[src/rtl/risc_pkg.sv]
// Shared definitions for the fetch front end: FSM encodings and reset defaults.
package risc_pkg;

    typedef enum logic [1:0] {
        S_REQ,
        S_HOLD,
        S_DROP
    } fetch_state_e;

    localparam logic [15:0] RESET_PC_DEF = 16'h0000;
    localparam logic [15:0] NOP_IR_DEF   = 16'h0000;

    function automatic logic [15:0] pc_inc(input logic [15:0] pc);
        return pc + 16'd1;
    endfunction

endpackage

[src/rtl/if_fetch_unit.sv]
// Instruction-fetch stage: owns the PC, runs req/ack reads to imem and feeds the IF/ID register.
module if_fetch_unit
    import risc_pkg::*;
#(
    parameter logic [15:0] RESET_PC = RESET_PC_DEF,
    parameter logic [15:0] NOP_IR   = NOP_IR_DEF
) (
    input  logic        clock,
    input  logic        clear,
    input  logic        stall,
    input  logic        redirect,
    input  logic [15:0] redirect_pc,
    output logic        imem_req,
    output logic [15:0] imem_addr,
    input  logic        imem_ack,
    input  logic [15:0] imem_rdata,
    output logic [15:0] PC_out,
    output logic [15:0] PC_plus_out,
    output logic [15:0] IR_out,
    output logic        ifid_write,
    output logic        ifid_flush
);

    fetch_state_e state_q, state_d;
    logic [15:0]  pc_q, pc_d;
    logic [15:0]  req_addr_q, req_addr_d;
    logic [15:0]  hold_ir_q, hold_ir_d;
    logic [15:0]  hold_pc_q, hold_pc_d;
    logic         pend_q, pend_d;
    logic [15:0]  cur_addr;

    // Without an outstanding request, S_REQ issues a fresh read for pc this cycle.
    assign cur_addr = pend_q ? req_addr_q : pc_q;

    always_comb begin
        state_d    = state_q;
        pc_d       = pc_q;
        req_addr_d = req_addr_q;
        hold_ir_d  = hold_ir_q;
        hold_pc_d  = hold_pc_q;
        pend_d     = pend_q;
        imem_req   = 1'b0;
        imem_addr  = pc_q;
        PC_out     = pc_q;
        IR_out     = NOP_IR;
        ifid_write = 1'b0;
        ifid_flush = 1'b0;

        if (!clear) begin
            imem_addr = RESET_PC;
            PC_out    = RESET_PC;
        end else begin
            unique case (state_q)
                S_REQ: begin
                    imem_req  = 1'b1;
                    imem_addr = cur_addr;
                    if (imem_ack) begin
                        pend_d = 1'b0;
                        if (redirect) begin
                            pc_d       = redirect_pc;
                            ifid_flush = 1'b1;
                        end else if (!stall) begin
                            IR_out     = imem_rdata;
                            PC_out     = cur_addr;
                            ifid_write = 1'b1;
                            pc_d       = pc_inc(cur_addr);
                        end else begin
                            hold_ir_d = imem_rdata;
                            hold_pc_d = cur_addr;
                            pc_d      = pc_inc(cur_addr);
                            state_d   = S_HOLD;
                        end
                    end else begin
                        pend_d     = 1'b1;
                        req_addr_d = cur_addr;
                        if (redirect) begin
                            pc_d       = redirect_pc;
                            ifid_flush = 1'b1;
                            state_d    = S_DROP;
                        end else begin
                            ifid_flush = ~stall;
                        end
                    end
                end
                S_HOLD: begin
                    IR_out = hold_ir_q;
                    PC_out = hold_pc_q;
                    if (redirect) begin
                        pc_d       = redirect_pc;
                        ifid_flush = 1'b1;
                        state_d    = S_REQ;
                    end else if (!stall) begin
                        ifid_write = 1'b1;
                        state_d    = S_REQ;
                    end
                end
                S_DROP: begin
                    imem_req   = 1'b1;
                    imem_addr  = req_addr_q;
                    ifid_flush = redirect | ~stall;
                    if (redirect) begin
                        pc_d = redirect_pc;
                    end
                    if (imem_ack) begin
                        pend_d  = 1'b0;
                        state_d = S_REQ;
                    end
                end
                default: state_d = S_REQ;
            endcase
        end

        PC_plus_out = pc_inc(PC_out);
    end

    always_ff @(posedge clock) begin
        if (!clear) begin
            state_q    <= S_REQ;
            pc_q       <= RESET_PC;
            req_addr_q <= RESET_PC;
            hold_ir_q  <= NOP_IR;
            hold_pc_q  <= RESET_PC;
            pend_q     <= 1'b0;
        end else begin
            state_q    <= state_d;
            pc_q       <= pc_d;
            req_addr_q <= req_addr_d;
            hold_ir_q  <= hold_ir_d;
            hold_pc_q  <= hold_pc_d;
            pend_q     <= pend_d;
        end
    end

endmodule

[config.mk]
export PLATFORM = asap7
export DESIGN_NAME = if_fetch_unit
export DESIGN_NICKNAME = d
export VERILOG_FILES = /design/src/rtl/risc_pkg.sv /design/src/rtl/if_fetch_unit.sv
export SDC_FILE = /design/constraint.sdc
export NUM_CORES = 1
export LEC_CHECK = 0
export ABC_AREA = 0
export BUFFER_PORTS_ARGS = -buffer_cell BUFx2_ASAP7_75t_R
export CAP_MARGIN = 20
export CORE_MARGIN = 1
export CORE_UTILIZATION = 25
export CORNER = BC
export CTS_CLUSTER_DIAMETER = 40
export DETAILED_ROUTE_END_ITERATION = 6
export GPL_TIMING_DRIVEN = 1
export PLACE_DENSITY = 0.51
export SLEW_MARGIN = 20
export SYNTH_ARGS = -nofsm -noshare
export SYNTH_HDL_FRONTEND = slang
export SYNTH_SLANG_ARGS = --single-unit
[constraint.sdc]
# times in ps, capacitances in fF
create_clock -name clock -period 420 [get_ports clock]
set_input_delay 0 -clock clock [delete_from_list [all_inputs] [get_ports clock]]
set_output_delay 0 -clock clock [all_outputs]
set_load 1 [all_outputs]
==> metrics <==
status=complete, no violations; Reg clk slew, reported paths=17 ps; Most used DFF post-synth=DFFHQNx1; Pre-Repair DR Iteration Count=3; H-tree lvl count=3; number of port buffers=103; Worst path max stage delay=74 ps; Area Growth Syn to Fin=21.3%; Setup Skew=2.87 ps; Die X-Extent=18.8 um; critical path class=reg -> out; Reg area=19.5 um^2; fillers=1360; fin. max-slew vios=0; most used cell, CP=OR4x1; max-cap check violation count=0; cells after synthesis=602; hold slack=2.83 ps; sequential fraction of the synthesis area=27.6%; Vias/cell=7.02; Final WS setup=19.8 ps; worst hold path type=in -> reg; pwr/cell area=8230 nW/um^2; Place WS=75.6 ps; post-synthesis sequential element count=67; nets@finish=779; fraction of layout instances using a drive strength above 1=49.8%; Tcrit/Tclk final=95.3%; Period minus WS final=400 ps; area occupied by multi-input gates=44.0 um^2; syn_nets=639; Routed Antenna Nets=0; synthesized area per cell=0.118 um^2; routability cong.=0.558; global-route wire length before repair=2970 um; Yosys warning count=1; DIE AREA=354 um^2; Synth cell types=35; routed vias=6117; GRT overflow=0; Num CTS Buffers=9; largest net degree at the start of global routing=104; DRC=0; core area=281 um^2; post-route setup TNS=0 ps; crit path launch type=flop; dpl hpwl=1340 um; clock latency at the later pin of the worst-skew pair=48 ps; Worst Path Buf+Inv=2; CP Data Required Time=420 ps; Total Routing Usage GR=6.55%; main area contributors after synthesis=DFFHQNx1 28%, OA211x2 12%, NAND2x1 10%; Slew HR=34.4%; Rows=62; Max VDD drop=0.00177 V; unrepaired setup endpoints after global routing=no; Slew @ Worst Pin=210 ps; Leakage Power=54.2 nW; routed wire length=1970 um; Die H=18.8 um; vias in the first global route=5547; worst-case clock buffer depth=2; Final Hold Violating Endpoints=0; ant diodes=0; Setup violations, final=0; clk root buf=BUFx4; CP Cell Sequence=INVx1, AND2x2, OR3x1, AO221x1, OR4x1, OR4x1, XNOR2x1, BUFx2; critical path fanouts, max=25; cell with the largest stage delay on the worst path=DFFHQNx1; DR WL/cell=2.26 um; TritonCTS Sinks=67; Yosys top cell by area=DFFHQNx1; CP Capture Type=output port; CTS tree=built; Top Ports=104; 1st-iter DRT viols=126; f_max=2500 MHz; initial core utilization=25.2%; fin util=30.5%; cell with the most instances after synthesis=NAND2x1; Critical Path AT=400 ps; critical path's top delay family=simple AND/OR/NAND/NOR gates; asr flop ratio synth=0%; synthesized area=70.8 um^2; top-area cell type share of the netlist area=27.6%; Post-CTS Resized=0; Synth top cells by count=81 x NAND2x1, 71 x OA211x2, 70 x INVx1, 67 x DFFHQNx1, 46 x AND2x2
kinds of logic (layout without fill, tap and decap cells):
logic type,Yosys count,after routing,synth area share (%)
AOI/OAI and AO/OA,190,190,31.2
and+or+nand+nor,198,198,25.4
DFF,67,67,27.6
buffers and inverters,123,268,10.2
xor gates and xnor gates,24,24,5.50
where the power goes:
| part | internal (W) | switching, W | leakage (nW) |
|---|---|---|---|
| logic | 0.000114 | 0.000102 | 41.6 |
| registers | 0.000262 | 0.0000187 | 10.9 |
| clock network | 0.000115 | 0.0000954 | 1.69 |
flip-flops by register name (all words and copies together) (netlist names):
register    cells
pend_q          1
hold_ir_q      16
hold_pc_q      16
state_q         2
req_addr_q     16
pc_q           16
final cells by class:
class                      count  share of cell area (%)
tap                          124                    4.21
timing repair buffer         180                    15.7
multi-input combinational    412                    51.2
sequential                    67                    22.8
clock buffer                  14                    2.21
clock inverter                 2                   0.170
inverter                      72                    3.70
worst reg2reg max path, stage by stage, from the launching register on:
cell      delay [ps]
DFFHQNx1          42
BUFx3             29
AND2x2            25
AO21x1            29
OR4x1             52
OR4x1             44
XNOR2x2           23
OR3x1             22
AOI21x1            9
layout by cell type (no fill, tap or decap), types with 8 or more instances in the layout:
| cell type | n |
|---|---|
| BUFx2 | 175 |
| OR3x1 | 25 |
| OA22x2 | 15 |
| OA211x2 | 71 |
| XNOR2x2 | 17 |
| NAND2x1 | 81 |
| AOI21x1 | 8 |
| AND2x2 | 46 |
| OR4x1 | 11 |
| AO32x1 | 19 |
| BUFx4 | 9 |
| INVx1 | 70 |
| DFFHQNx1 | 67 |
| NOR2x1 | 12 |
| OA21x2 | 10 |
| AO21x1 | 40 |
| AO221x1 | 15 |
stage by stage:
stage               total power, W  instances  area [um^2]
finish                    0.000706        871         85.9
global route              0.000729        871         85.9
floorplan                 0.000447        602         70.8
global placement          0.000489        783         78.3
detailed placement        0.000489        783         78.3
CTS                       0.000710        870         85.5
final timing paths:
kind,start,to,slack [ps],cells past startpoint
setup / recovery,state_q[0]$_SDFFE_PN0P_,PC_plus_out[10],20,8
hold reg to reg,pc_q[4]$_SDFFE_PN0P_,pc_q[4]$_SDFFE_PN0P_,52,1
hold / removal,redirect_pc[9],pc_q[9]$_SDFFE_PN0P_,3,5
setup reg to reg,pend_q$_SDFFE_PN0P_,pc_q[14]$_SDFFE_PN0P_,133,8
layer usage:
layer	wire, um	global-route usage (%)	vias to the layer above
M1	-	-	2399
M2	889	16.0	3399
M3	892	12.2	276
M4	150	2.60	43
M5	35	1.17	0
M6	0	0	0
M7	0	0	-
timing repair:
action | in CTS | in global routing
hold buffers | 71 | 0
setup buffers | 0 | 0
hold endpoints to repair | 30 | 0
(Power assumes the default switching activity.)
